File: config.mk
export PLATFORM = asap7
export DESIGN_NAME = music_sequencer
export DESIGN_NICKNAME = d
export VERILOG_FILES = /design/src/rtl/music_sequencer.sv
export SDC_FILE = /design/constraint.sdc
export NUM_CORES = 1
export LEC_CHECK = 0
export CELL_PAD_IN_SITES_DETAIL_PLACEMENT = 0
export CELL_PAD_IN_SITES_GLOBAL_PLACEMENT = 1
export CORE_AREA = 1 1 5.1 5.3
export CORNER = TC
export DETAILED_ROUTE_END_ITERATION = 6
export DIE_AREA = 0 0 6.1 6.3
export DONT_BUFFER_PORTS = 1
export GPL_TIMING_DRIVEN = 0
export HOLD_SLACK_MARGIN = 10.0
export PLACE_DENSITY = 0.54
export SLEW_MARGIN = 20
export SYNTH_ARGS = -nofsm -noshare
export SYNTH_HDL_FRONTEND = slang
export SYNTH_SLANG_ARGS = --single-unit
File: constraint.sdc
# times in ps, capacitances in fF
create_clock -name clk -period 420 [get_ports clk]
set_input_delay 42 -clock clk [delete_from_list [all_inputs] [get_ports clk]]
set_output_delay 42 -clock clk [all_outputs]
set_load 0.5 [all_outputs]
File: src/rtl/music_sequencer.sv
// Control unit for song_reader: turns play/next/prev pulses and song_done into
// play, song and reset_player, with track stepping, auto-advance and optional loop.
module music_sequencer #(
   parameter int NUM_SONGS = 4,
   parameter int SONG_W    = 2
) (
   input  logic              clk,
   input  logic              reset,
   input  logic              play_button,
   input  logic              next_button,
   input  logic              prev_button,
   input  logic              loop_en,
   input  logic              song_done,
   output logic              play,
   output logic [SONG_W-1:0] song,
   output logic              reset_player
);

   typedef enum logic [1:0] {
      PAUSED  = 2'd0,
      PLAYING = 2'd1,
      ADVANCE = 2'd2
   } state_t;

   localparam logic [SONG_W-1:0] LAST_SONG = SONG_W'(NUM_SONGS - 1);

   state_t            state, next_state;
   logic              resume, next_resume;
   logic [SONG_W-1:0] next_song;
   logic [SONG_W-1:0] song_inc, song_dec;
   logic              skip;

   assign song_inc = (song == LAST_SONG) ? '0 : song + SONG_W'(1);
   assign song_dec = (song == '0) ? LAST_SONG : song - SONG_W'(1);
   assign skip     = next_button ^ prev_button;

   always_ff @(posedge clk or posedge reset) begin
      if (reset) begin
         state  <= PAUSED;
         resume <= 1'b0;
         song   <= '0;
      end else begin
         state  <= next_state;
         resume <= next_resume;
         song   <= next_song;
      end
   end

   // Skips win over song_done, which wins over play_button; losers are dropped.
   always_comb begin
      next_state  = state;
      next_resume = resume;
      next_song   = song;
      case (state)
         PAUSED: begin
            if (skip) begin
               next_state  = ADVANCE;
               next_resume = 1'b0;
               next_song   = next_button ? song_inc : song_dec;
            end else if (play_button) begin
               next_state = PLAYING;
            end
         end
         PLAYING: begin
            if (skip) begin
               next_state  = ADVANCE;
               next_resume = 1'b1;
               next_song   = next_button ? song_inc : song_dec;
            end else if (song_done) begin
               next_state = ADVANCE;
               next_song  = song_inc;
               // Running off the end without looping parks on song 0, paused.
               next_resume = !((song == LAST_SONG) && !loop_en);
            end else if (play_button) begin
               next_state = PAUSED;
            end
         end
         ADVANCE: begin
            next_state = resume ? PLAYING : PAUSED;
         end
         default: begin
            next_state = PAUSED;
         end
      endcase
   end

   assign play         = (state == PLAYING);
   assign reset_player = (state == ADVANCE);

endmodule

# After elaboration in Yosys (flattened, before gate mapping)

Index checks and enable logic that the tools add are counted.

Memories: 0
ROM bits: 0
Word-level logic and storage cells: 39
Bits in latches: 0
Output and inout port bits: 4
Bits in writable memories: 0
Register bits: 5

Reduce and logical (&&, ||, !) cells: 8
Div/mod/pow operators: 0
Equal/unequal tests: 7
Shift-type cells: 0
Multipliers: 0
Magnitude comparators: 0
Multiplexer cells: 18
$add $sub $neg: 2
Bitwise logic cells: 1

Operator list:

| operator            | number |
|---|---|
| $mux 2              | 11 |
| $pmux 2 s3          | 1 |
| $eq 2x2->1 const B  | 2 |
| $logic_not 2->1     | 2 |
| $mux 1              | 4 |
| $ne 4x3->1 const B  | 1 |
| $pmux 2 s2          | 1 |
| $ne 3x2->1 const B  | 1 |
| $ne 3x3->1 const B  | 1 |
| $reduce_and 3->1    | 1 |
| $add 2x1->2 const B | 1 |
| $eq 2x1->1 const B  | 1 |
| $logic_not 1->1     | 2 |
| $ne 2x2->1 const B  | 1 |
| $pmux 1 s2          | 1 |
| $reduce_and 2->1    | 1 |
| $reduce_bool 2->1   | 1 |
| $sub 2x1->2 const B | 1 |
| $logic_and 1x1->1   | 1 |
| $xor 1x1->1         | 1 |

# Depth between registers and ports, before layout

Gate-level depths: netlist of run 1.

Word-level depth: 6
Mapped depth: 5

# Least setup slack after synthesis of run 1

Ideal clock, no wire load.

Kind: register to register
From: register state[0]
To: register song[1]
Library setup time: 28.6 ps
Stages on the path, launching flop included: 5
Period minus slack after synthesis: 198.6 ps
Buffers on the path: 0
Arrival: 170.0 ps
Slack: 221.4 ps
Cells stage by stage: DFFASRHQNx1 INVx1 AO21x1 OA211x2 XNOR2x1

Longest elaborated chain between the ends: 3
Elaborated cells between the ends (all ways): 7

RTL lines:

| element                                              | RTL line | source |
|---|---|---|
| start: declaration                                   | 27       | `state_t state, next_state;` |
| start signal: assignment                             | 43       | `state <= next_state;` |
| $eq 2x1->1 / $logic_not 2->1 (equally long branches) | 54       | `case (state)` |
| $ne 3x2->1 (no line), or another cell as far along   | --       |  |
| $reduce_and 3->1 (no line)                           | --       |  |
| end signal: assignment                               | 45       | `song <= next_song;` |
| end: declaration                                     | 15       | `output logic [SONG_W-1:0] song,` |

Several ways; a longest one is shown, not always the timed one.
A chain may end at the register's enable or synchronous reset.

# Worst setup path after layout of run 1

From: register state[0]
To: output port play

Longest elaborated chain between the ends: 1

RTL lines:

| element          | RTL line | source |
|---|---|---|
| $eq 2x1->1       | 87       | `assign play = (state == PLAYING);` |
| end: declaration | 14       | `output logic play,` |

Every way passes these cells.

==> summary.json, run 1 <==
{
  "commonest_cells_after_routing_fill_and_taps_aside": "INVx1_ASAP7_75t_R, BUFx2_ASAP7_75t_R, DFFASRHQNx1_ASAP7_75t_R, TIEHIx1_ASAP7_75t_R",
  "timing.final.crit_period_ps": 207.3,
  "cts_tree": "done",
  "finalCritPeriodShare_pct": 49.36,
  "worst-setup-path-type": "flip-flop to primary output",
  "initial_core_util_pct": 25.33,
  "cpMaxStageDelayCell": "DFFASRHQNx1_ASAP7_75t_R",
  "clock_path_buffers": 2,
  "rsz_0062_raised_after_global_routing": "false",
  "core-area_um2": 16.40,
  "gate_count_of_the_mapped_netlist": 31,
  "final_nets": 48,
  "top_family_by_delay_on_critical_path": "flip-flops",
  "cts_resized": 0,
  "die_area_um2": 38.43,
  "routed_wirelength_um": 72,
  "run_status": "finished clean",
  "drt-wirelength-per-cell_um": 1.029,
  "timing.critical_path.buf_inv": 1,
  "placedCellCount": 65,
  "finalHoldViolCount": 0,
  "synth-seq-area-share_pct": 45.61,
  "drive_above_1_share_pct": 30.00,
  "yosys-top-cells-area": "DFFASRHQNx1_ASAP7_75t_R, INVx1_ASAP7_75t_R, XNOR2x1_ASAP7_75t_R",
  "power_leakage_uw": 0.002930,
  "pin_count_of_the_biggest_net_entering_global_routing": 6,
  "timing.critical_path.required_ps": 378,
  "worst_path_max_fanout": 5,
  "via_count": 306,
  "layout_commonest_cell": "INVx1_ASAP7_75t_R",
  "setup_violations": 0,
  "drtIter0Drc": 0,
  "list_of_cells_traversed_by_the_critical_path": "INVx1 > AND2x2",
  "arrival_ps": 165,
  "min-delay-path-class": "input port to async pin",
  "grt_util_all_layers_pct": 2.853,
  "clock-root-buffer": "BUFx2_ASAP7_75t_R",
  "antenna_cells": 0,
  "htree_num_levels": 1,
  "fin_worst_setup_slack_ps": 212.7,
  "finalNonFillerCells": 70,
  "cts.sink_count": 5,
  "grt_util_m4_pct": 3.784,
  "m3_usage_pct": 4.557,
  "placed_area_um2": 5.205,
  "post_synth_num_cell_types": 15,
  "postSynthRegisterBits": 5,
  "cp-end-kind": "primary output",
  "fill_cells": 96,
  "drt_pre_antenna_iters": 1,
  "startpoint_type": "flip-flop",
  "portBuffers": 0,
  "synth_largest_type_area_fraction_pct": 45.61,
  "die_width_um": 6.100,
  "area.growth.synth_to_final_pct": 34.04,
  "slew-limit-headroom_pct": 84.34,
  "synth_area_leader_cell": "DFFASRHQNx1_ASAP7_75t_R",
  "clkTransAtPathRegs_ps": 12,
  "grt_pass1_wl_um": 128,
  "drc": 0,
  "sequential_cell_area_um2": 1.895,
  "maxcap_viol_count": 0,
  "dp_hpwl_um": 60.40,
  "crit_path_max_incr_delay_ps": 75,
  "viasPerCell": 4.371,
  "timing.setup.tns_ps": 0,
  "timing.clock.skew_ps": 1.616,
  "mappedNetlistArea_um2": 4.155,
  "ir_drop_mv": 1.642,
  "final_cell_area_um2": 5.570,
  "antenna_violating_nets_post_route": 0,
  "ys.warnings.count": 1,
  "die_y_um": 6.300,
  "worstMarginPinSlew_ps": 50.12,
  "grt-busiest-layer": "M3",
  "row_count": 15,
  "place_ws_ps": 210.2,
  "grtUsagem2_pct": 4.456,
  "achievable_freq_mhz": 4823,
  "syn_avg_cell_area_um2": 0.1340,
  "layout.core_utilization_pct": 33.96,
  "final_gp_congestion": 0.4637,
  "top_level_ports": 11,
  "grt.overflow.total": 0,
  "grt_pass1_vias": 331,
  "power_per_cell_area_nw_per_um2": 11100,
  "multi_input_area_um2": 1.808,
  "clk_latency_ps": 35,
  "drv_slew": 0,
  "cts_buffers": 3
}
[flip-flops by register name (all words and copies together) (netlist names)]
register,cells
song,2
state,2
resume,1
[power breakdown]
part	internal (µW)	total, µW	switching (µW)
Clock	9.52	15.1	5.55
Combinational	10.7	19.3	8.68
Sequential	21.0	27.4	6.39
Total	41.2	61.8	20.6
[what timing repair did]
action	in CTS	in global routing
hold endpoints to repair	5	0
hold buffers	1	0
setup buffers	0	0
[logic make-up after synthesis]
family | share of synthesized area [%]
compound gates | 17.89
xor+xnor | 12.28
buf+inv | 9.825
flops | 45.61
other cells | 1.053
simple gates | 13.33
[routing by layer]
metal	wire (µm)	vias to the layer above	share of wire [%]
M2	24	162	33
M5	7	0	9.7
M1	-	108	-
M3	29	26	40
M6	0	0	0
M7	0	-	0
M4	12	10	17
[per-stage QoR]
stage | hold WS, ps | total power [µW]
2_1_floorplan | 31.51 | 44.55
3_3_place_gp | 34.37 | 47.09
3_5_place_dp | 34.25 | 47.11
4_1_cts | 13.45 | 62.40
5_1_grt | 12.68 | 64.85
6_report | 12.96 | 61.84
[cell type report]
| class | count | share of cell area (%) |
|---|---|---|
| Inverter | 9 | 7.330 |
| Sequential cell | 5 | 34.03 |
| Clock buffer | 4 | 5.236 |
| Tie cell | 5 | 3.927 |
| Tap cell | 30 | 15.71 |
| Multi-Input combinational cell | 16 | 32.46 |
| Timing Repair Buffer | 1 | 1.309 |
[Yosys cell counts (all sizes together)]
master	number
AND2	1
AO21	2
AO32	2
DFFASRHQN	5
INV	9
NAND2	1
NOR2	2
OA21	1
OA211	2
OR3	1
OR4	1
TIEHI	1
XNOR2	2
XOR2	1
[worst reg2reg max path, delay by kind of cell, from the launching register on]
kind	cells	stage delay [ps]
compound gates	2	76
flops	1	73
buf+inv	1	25
xor+xnor	1	13
[final timing paths]
| path | start | to | slack (ps) | depth (start not counted) |
|---|---|---|---|---|
| min in group clk | play_button | state[0]$_DFFE_PP0P_ | 35 | 2 |
| min | reset | song[1]$_DFFE_PP0P_ | 13 | 2 |
| min reg2reg | song[1]$_DFFE_PP0P_ | song[1]$_DFFE_PP0P_ | 62 | 1 |
| max | state[0]$_DFFE_PP0P_ | play | 213 | 2 |
| max in group asynchronous | reset | state[1]$_DFFE_PP0P_ | 395 | 2 |
| max reg2reg | state[0]$_DFFE_PP0P_ | song[1]$_DFFE_PP0P_ | 215 | 4 |
Note: power is estimated with default switching activity, not from simulation.
==> inputs of run 2 (changes only) <==
Clock period 420 ps to 210 ps, I/O delays scaled along.
==> run 2 against run 1 <==
Against the previous run: worst hold slack better by 1.2 ps; power is 100% higher; sequential power is 97% higher; worst setup slack worse by 200 ps; global-route usage unchanged; cell area up 4.2%; non-clock buffer count increased by 3; flip-flop and latch count is the same; clock power rose by 100%; sequential share of layout area fell by 1.4 points; die area did not move; largest cell class unchanged; largest power group unchanged.
==> summary.json, run 2 (same netlist as run 1, synthesis figures left out) <==
{
  "core-area": {"value": 16.40, "unit": "µm²", "change": "unchanged"},
  "setup_violations": {"value": 0, "change": "unchanged"},
  "final_gp_congestion": {"value": 0.4637, "change": "unchanged"},
  "finalCritPeriodShare_pct": 92.86,
  "grt_pass1_wl": {"value": 128, "unit": "µm", "change": "unchanged"},
  "antenna_cells": {"value": 0, "change": "unchanged"},
  "wl_m2": {"value": 23, "unit": "µm", "change": "-4.2%"},
  "finalHoldViolCount": {"value": 0, "change": "unchanged"},
  "clk_latency": {"value": 35, "unit": "ps", "change": "about the same"},
  "initial_core_util": {"value": 25.33, "unit": "%", "change": "unchanged"},
  "worstMarginPinSlew": {"value": 47.51, "unit": "ps", "change": "-2.607 ps"},
  "grt_pass1_vias": {"value": 339, "change": "+2.4%"},
  "rsz_0062_raised_after_global_routing": "false",
  "row_count": {"value": 15, "change": "unchanged"},
  "clock_path_buffers": {"value": 2, "change": "unchanged"},
  "min-delay-path-class": "input port to flip-flop",
  "timing.critical_path.required": {"value": 227, "unit": "ps", "change": "-151 ps"},
  "cts_resized": {"value": 0, "change": "unchanged"},
  "final_nets": {"value": 51, "change": "+6.3%"},
  "pin_count_of_the_biggest_net_entering_global_routing": {"value": 6, "change": "unchanged"},
  "largestRegisters": "song: 2 flops, state: 2 flops, resume: 1 flops",
  "slew-limit-headroom": {"value": 85.15, "unit": "%", "change": "+0.81 points"},
  "power_leakage": {"value": 0.003214, "unit": "µW", "change": "+9.7%"},
  "worst-setup-path-type": "flip-flop to flip-flop",
  "top_level_ports": {"value": 11, "change": "unchanged"},
  "switchingPower": {"value": 41.54, "unit": "µW", "change": "+100%"},
  "portBuffers": {"value": 0, "change": "unchanged"},
  "ir_drop": {"value": 3.220, "unit": "mV", "change": "+96%"},
  "run_status": "finished clean",
  "via_count": {"value": 301, "change": "-1.6%"},
  "viasPerCell": {"value": 4.123, "change": "-5.7%"},
  "drtIter0Drc": {"value": 1, "change": "+1"},
  "cts.sink_count": {"value": 5, "change": "unchanged"},
  "power_frac_comb": {"value": 33.3, "unit": "%", "change": "+2.0 points"},
  "maxcap_viol_count": {"value": 0, "change": "unchanged"},
  "cts_buffers": {"value": 3, "change": "unchanged"},
  "share_seq_of_total_power": {"value": 42.7, "unit": "%", "change": "-1.6 points"},
  "die_y": {"value": 6.300, "unit": "µm", "change": "unchanged"},
  "drc": {"value": 0, "change": "unchanged"},
  "die_area": {"value": 38.43, "unit": "µm²", "change": "unchanged"},
  "timing.clock.skew": {"value": 1.636, "unit": "ps", "change": "+0.02035 ps"},
  "timing.setup.tns": {"value": 0, "unit": "ps", "change": "unchanged"},
  "dr_wl_m3": {"value": 28, "unit": "µm", "change": "-3.4%"},
  "htree_num_levels": {"value": 1, "change": "unchanged"},
  "arrival": {"value": 212, "unit": "ps", "change": "+47 ps"},
  "drt_pre_antenna_iters": {"value": 2, "change": "+1"},
  "startpoint_type": "flip-flop",
  "top_layer": "M5",
  "drv_slew": {"value": 0, "change": "unchanged"},
  "worst_path_max_fanout": {"value": 4, "change": "-1"},
  "dp_hpwl": {"value": 60.40, "unit": "µm", "change": "unchanged"},
  "grt.overflow.total": {"value": 0, "change": "unchanged"},
  "grt_util_all_layers": {"value": 2.853, "unit": "%", "change": "unchanged"},
  "cp-end-kind": "flip-flop",
  "cell_internal_pwr": {"value": 84.73, "unit": "µW", "change": "+110%"},
  "detailroute.wirelength.m4": {"value": 11, "unit": "µm", "change": "-8.3%"},
  "antenna_violating_nets_post_route": {"value": 0, "change": "unchanged"},
  "drive_above_1_share": {"value": 34.88, "unit": "%", "change": "+4.9 points"},
  "commonest_cells_after_routing_fill_and_taps_aside": "INVx1_ASAP7_75t_R, BUFx2_ASAP7_75t_R, DFFASRHQNx1_ASAP7_75t_R, TIEHIx1_ASAP7_75t_R",
  "share_clk_of_total_power": {"value": 24.0, "unit": "%", "change": "-0.4 points"},
  "die_width": {"value": 6.100, "unit": "µm", "change": "unchanged"},
  "timing.final.crit_period_ps": 195.0,
  "routed_wirelength": {"value": 70, "unit": "µm", "change": "-2.8%"},
  "p_sw_share": {"value": 32.90, "unit": "%", "change": "-0.45 points"},
  "cts_tree": "done",
  "fin_worst_setup_slack": {"value": 15.00, "unit": "ps", "change": "-197.7 ps"},
  "area.growth.synth_to_final_pct": 39.66,
  "clkTransAtPathRegs": {"value": 12, "unit": "ps", "change": "about the same"},
  "drt-wirelength-per-cell": {"value": 0.9589, "unit": "µm", "change": "-6.8%"},
  "power_per_cell_area": {"value": 21760, "unit": "nW/µm²", "change": "+96%"},
  "clock-root-buffer": "BUFx2_ASAP7_75t_R",
  "place_ws": {"value": 0.2433, "unit": "ps", "change": "-210.0 ps"},
  "layout_commonest_cell": "INVx1_ASAP7_75t_R",
  "achievable_freq_mhz": 5128
}
-- run 2: path summary, 6_finish.rpt --
check	startpoint	to	slack [ps]	cells past startpoint
setup / recovery	state[0]$_DFFE_PP0P_	song[1]$_DFFE_PP0P_	15	5
hold / removal	play_button	state[0]$_DFFE_PP0P_	14	2
setup reg to reg	state[0]$_DFFE_PP0P_	song[1]$_DFFE_PP0P_	15	5
hold reg to reg	song[1]$_DFFE_PP0P_	song[1]$_DFFE_PP0P_	62	1
max in group asynchronous	reset	state[1]$_DFFE_PP0P_	174	4
min in group asynchronous	reset	song[1]$_DFFE_PP0P_	19	4
-- run 2: final cells by class --
class / count / area (µm²)
Multi-Input combinational cell: 16 / 1.808
Inverter: 9 / 0.4082
Fill cell: 96 / 10.60
Tap cell: 30 / 0.8748
Tie cell: 5 / 0.2187
Timing Repair Buffer: 4 / 0.3062
Clock buffer: 4 / 0.2916
Sequential cell: 5 / 1.895
-- run 2: routing by layer --
layer	vias up	track usage (%)
M7	-	0
M6	0	0
M5	0	1.741
M4	8	3.784
M3	17	4.475
M2	162	4.560
M1	114	-
-- run 2: power groups by stage --
stage          registers [µW]  logic [µW]  clock network, µW
2_1_floorplan            53.7        35.4                  0
3_3_place_gp             55.7        38.4                  0
3_5_place_dp             55.8        38.4                  0
4_1_cts                  55.2        39.6               30.6
5_1_grt                  55.1        45.6               31.9
6_report                 54.0        42.1               30.2
-- run 2: timing repair --
item / in CTS / in global routing
hold buffers: 3 / 0
setup buffers: 0 / 1
endpoints found under the hold margin: 5 / 0
setup endpoints to repair: 0 / 2
-- run 2: worst max-delay path, stage by stage (launching register included) --
cell and delay (ps):
DFFASRHQNx1_ASAP7_75t_R 68, BUFx3_ASAP7_75t_R 28, NOR2x1_ASAP7_75t_R 11, OA21x2_ASAP7_75t_R 20
OA211x2_ASAP7_75t_R 28, XNOR2x1_ASAP7_75t_R 22
-- run 2: per-stage QoR --
stage	std cells	cell area, µm²	util [%]	hold slack, ps	total power [µW]
6_report	73	5.803	35.38	14.12	126.3
5_1_grt	73	5.803	35.38	12.44	132.6
4_1_cts	72	5.715	34.84	13.45	125.4
3_5_place_dp	65	5.205	31.73	13.25	94.22
3_3_place_gp	65	5.205	31.73	13.37	94.17
2_1_floorplan	35	4.330	-	10.51	89.10
==> inputs of run 3 (changes only) <==
Settings changed: ABC_AREA set to 1, PLACE_DENSITY 0.54 to 0.67.
Clock period 210 ps to 240 ps, I/O delays scaled along.
==> run 3 against run 2 <==
Against the previous run: routed wire length is 20% higher; final cell count is 16% higher; area after synthesis is 39% higher; critical endpoint is now reset_player; clock skew is 0.21 ps higher; clock-buffer cell count stayed put; worst hold slack worse by 3.1 ps; highest routed layer unchanged; sequential share of layout area is 7.1 points lower.
==> summary.json, run 3 <==
{
  "dp_hpwl": {"value": 71.40, "unit": "µm", "change": "+18%"},
  "yosys-top-cells-area": "DFFASRHQNx1_ASAP7_75t_R, NAND2x1_ASAP7_75t_R, OAI21x1_ASAP7_75t_R",
  "worst-setup-path-type": "flip-flop to primary output",
  "mappedNetlistArea": {"value": 5.788, "unit": "µm²", "change": "+39%"},
  "post-synth-top-count-cell": "NAND2x1_ASAP7_75t_R",
  "ys.warnings.count": {"value": 1, "change": "unchanged"},
  "drv_slew": {"value": 0, "change": "unchanged"},
  "grtUsagem2": {"value": 5.992, "unit": "%", "change": "+1.4 points"},
  "drc": {"value": 0, "change": "unchanged"},
  "synth_area_leader_cell": "DFFASRHQNx1_ASAP7_75t_R",
  "r2r_slack": {"value": 38, "unit": "ps", "change": "+23 ps"},
  "cts_tree": "done",
  "synth_top_cells_by_count": "NAND2x1_ASAP7_75t_R, INVx1_ASAP7_75t_R, DFFASRHQNx1_ASAP7_75t_R, NOR2x1_ASAP7_75t_R, OAI21x1_ASAP7_75t_R",
  "viasPerCell": {"value": 4.259, "change": "+3.3%"},
  "synth-seq-area-share": {"value": 32.75, "unit": "%", "change": "-13 points"},
  "m3_usage": {"value": 5.126, "unit": "%", "change": "+0.65 points"},
  "grt-busiest-layer": "M2",
  "gate_count_of_the_mapped_netlist": {"value": 43, "change": "+39%"},
  "cp-end-kind": "primary output",
  "drtIter0Drc": {"value": 1, "change": "unchanged"},
  "clkTransAtPathRegs": {"value": 13, "unit": "ps", "change": "about the same"},
  "area.growth.synth_to_final_pct": 28.22,
  "timing.final.crit_period_ps": 209.3,
  "place_ws": {"value": 32.99, "unit": "ps", "change": "+32.75 ps"},
  "achievable_freq_mhz": 4777,
  "min-delay-path-class": "input port to flip-flop",
  "routed_wirelength": {"value": 84, "unit": "µm", "change": "+20%"},
  "commonest_cells_after_routing_fill_and_taps_aside": "BUFx2_ASAP7_75t_R, NAND2x1_ASAP7_75t_R, INVx1_ASAP7_75t_R",
  "rsz_0062_raised_after_global_routing": "false",
  "die_y": {"value": 6.300, "unit": "µm", "change": "unchanged"},
  "timing.clock.skew": {"value": 1.849, "unit": "ps", "change": "+0.2121 ps"},
  "initial_core_util": {"value": 35.29, "unit": "%", "change": "+10 points"},
  "clk_latency": {"value": 36, "unit": "ps", "change": "about the same"},
  "grt_pass1_vias": {"value": 373, "change": "+10%"},
  "die_area": {"value": 38.43, "unit": "µm²", "change": "unchanged"},
  "timing.setup.tns": {"value": 0, "unit": "ps", "change": "unchanged"},
  "core-area": {"value": 16.40, "unit": "µm²", "change": "unchanged"},
  "multi_input_area": {"value": 3.251, "unit": "µm²", "change": "+80%"},
  "ir_drop": {"value": 5.075, "unit": "mV", "change": "+58%"},
  "synth-main-ff-cell": "DFFASRHQNx1_ASAP7_75t_R",
  "pin_count_of_the_biggest_net_entering_global_routing": {"value": 6, "change": "unchanged"},
  "top_level_ports": {"value": 11, "change": "unchanged"},
  "slew-limit-headroom": {"value": 79.76, "unit": "%", "change": "-5.4 points"},
  "worstMarginPinSlew": {"value": 64.78, "unit": "ps", "change": "+17.27 ps"},
  "postSynthRegisterBits": {"value": 5, "change": "unchanged"},
  "ys_async_sr_fraction": {"value": 100.0, "unit": "%", "change": "unchanged"},
  "fill_cells": {"value": 108, "change": "+13%"},
  "finalHoldViolCount": {"value": 0, "change": "unchanged"},
  "fin_worst_setup_slack": {"value": 30.68, "unit": "ps", "change": "+15.67 ps"},
  "post_synth_num_cell_types": {"value": 18, "change": "+3"},
  "htree_num_levels": {"value": 1, "change": "unchanged"},
  "finalCritPeriodShare_pct": 87.22,
  "grt_pass1_wl": {"value": 145, "unit": "µm", "change": "+13%"},
  "startpoint_type": "flip-flop",
  "maxcap_viol_count": {"value": 0, "change": "unchanged"},
  "via_count": {"value": 362, "change": "+20%"},
  "layout_commonest_cell": "BUFx2_ASAP7_75t_R",
  "setup_violations": {"value": 0, "change": "unchanged"},
  "row_count": {"value": 15, "change": "unchanged"},
  "portBuffers": {"value": 0, "change": "unchanged"},
  "arrival": {"value": 185, "unit": "ps", "change": "-27 ps"},
  "power_leakage": {"value": 0.004314, "unit": "µW", "change": "+34%"},
  "largestRegisters": "song: 2 flops, state: 2 flops, resume: 1 flops",
  "final_nets": {"value": 63, "change": "+24%"},
  "antenna_violating_nets_post_route": {"value": 0, "change": "unchanged"},
  "timing.critical_path.required": {"value": 216, "unit": "ps", "change": "-11 ps"},
  "placedCellCount": {"value": 77, "change": "+18%"},
  "finalNonFillerCells": {"value": 85, "change": "+16%"},
  "sequential_cell_area": {"value": 1.895, "unit": "µm²", "change": "unchanged"},
  "antenna_cells": {"value": 0, "change": "unchanged"},
  "clock-root-buffer": "BUFx2_ASAP7_75t_R",
  "syn_avg_cell_area": {"value": 0.1346, "unit": "µm²", "change": "+0.43%"},
  "run_status": "finished clean",
  "cts.sink_count": {"value": 5, "change": "unchanged"},
  "synth_largest_type_area_fraction": {"value": 32.75, "unit": "%", "change": "-13 points"},
  "grt.overflow.total": {"value": 0, "change": "unchanged"},
  "drt_pre_antenna_iters": {"value": 2, "change": "unchanged"},
  "die_width": {"value": 6.100, "unit": "µm", "change": "unchanged"},
  "drive_above_1_share": {"value": 27.27, "unit": "%", "change": "-7.6 points"},
  "grt_util_all_layers": {"value": 3.256, "unit": "%", "change": "+0.40 points"},
  "cts_buffers": {"value": 3, "change": "unchanged"},
  "worst_path_max_fanout": {"value": 4, "change": "unchanged"},
  "power_per_cell_area": {"value": 22930, "unit": "nW/µm²", "change": "+5.4%"},
  "clock_path_buffers": {"value": 2, "change": "unchanged"},
  "drt-wirelength-per-cell": {"value": 0.9882, "unit": "µm", "change": "+3.1%"},
  "cts_resized": {"value": 0, "change": "unchanged"},
  "grt_util_m4": {"value": 3.670, "unit": "%", "change": "-0.11 points"},
  "final_gp_congestion": {"value": 0.4887, "change": "+5.4%"}
}
[run 3: cell count changes in the layout (fill, tap and decap cells not counted), moves of 2 or more]
cell,change
OAI22x1_ASAP7_75t_R,+2
NOR2x1_ASAP7_75t_R,+3
NAND2x1_ASAP7_75t_R,+6
OA211x2_ASAP7_75t_R,-2
XNOR2x1_ASAP7_75t_R,-2
INVx1_ASAP7_75t_R,-2
AO32x1_ASAP7_75t_R,-2
OAI21x1_ASAP7_75t_R,+5
AO21x1_ASAP7_75t_R,-2
[run 3: metal layers]
metal	share of wire (%)	routed length, µm
M4	14	12
M2	33	28
M3	43	36
M6	0	0
M5	8.3	7
M7	0	0
[run 3: kinds of logic after synthesis]
kind of cell              count (synthesis)  share of synthesized area, %
xor gates and xnor gates                  4                         11.34
buffers and inverters                     9                         10.33
and+or+nand+nor                          16                         27.71
AOI/OAI and AO/OA                         8                         17.13
other                                     1                        0.7557
DFF                                       5                         32.75
[run 3: final timing paths]
check | start | endpoint | cells past startpoint
min | play_button | state[0]$_DFFE_PP0P_ | 3
min in group asynchronous | reset | state[1]$_DFFE_PP0P_ | 4
min reg2reg | resume$_DFFE_PP0P_ | resume$_DFFE_PP0P_ | 1
max reg2reg | state[1]$_DFFE_PP0P_ | state[0]$_DFFE_PP0P_ | 5
max in group asynchronous | reset | song[1]$_DFFE_PP0P_ | 4
max | state[1]$_DFFE_PP0P_ | reset_player | 3
[run 3: layout make-up]
type / count / area share [%]
Sequential cell: 5 / 25.54
Tap cell: 30 / 11.79
Tie cell: 5 / 2.947
Clock buffer: 4 / 3.929
Buffer: 1 / 1.965
Timing Repair Buffer: 4 / 3.929
Multi-Input combinational cell: 28 / 43.81
Inverter: 8 / 6.090
[run 3: repair_timing]
item	CTS	global route
hold buffers	4	0
setup buffers	0	0
endpoints found under the hold margin	6	0
[run 3: worst max-delay path, stage by stage, from the launching register on]
cell and delay [ps]:
DFFASRHQNx1_ASAP7_75t_R 77, INVx1_ASAP7_75t_R 39, NAND2x1_ASAP7_75t_R 20, INVx1_ASAP7_75t_R 12
[run 3: metrics by stage]
| step | area, µm² | util [%] | power [µW] | hold WS, ps |
|---|---|---|---|---|
| after floorplan | 5.963 | - | 136.8 | 13.51 |
| after global placement | 6.838 | 41.69 | 144.0 | 15.67 |
| after detailed placement | 6.838 | 41.69 | 144.1 | 16.17 |
| after CTS | 7.421 | 45.24 | 172.3 | 11.01 |
| after global routing | 7.421 | 45.24 | 177.4 | 11.65 |
| final | 7.421 | 45.24 | 170.2 | 10.99 |
[run 3: where the power goes]
group          leakage, µW  internal (µW)  total (µW)  switching (µW)
clock network     0.000273           16.7        26.9            10.2
logic              0.00320           41.7        90.2            48.6
registers         0.000846           38.8        53.1            14.3
total              0.00431           97.1         170            73.0
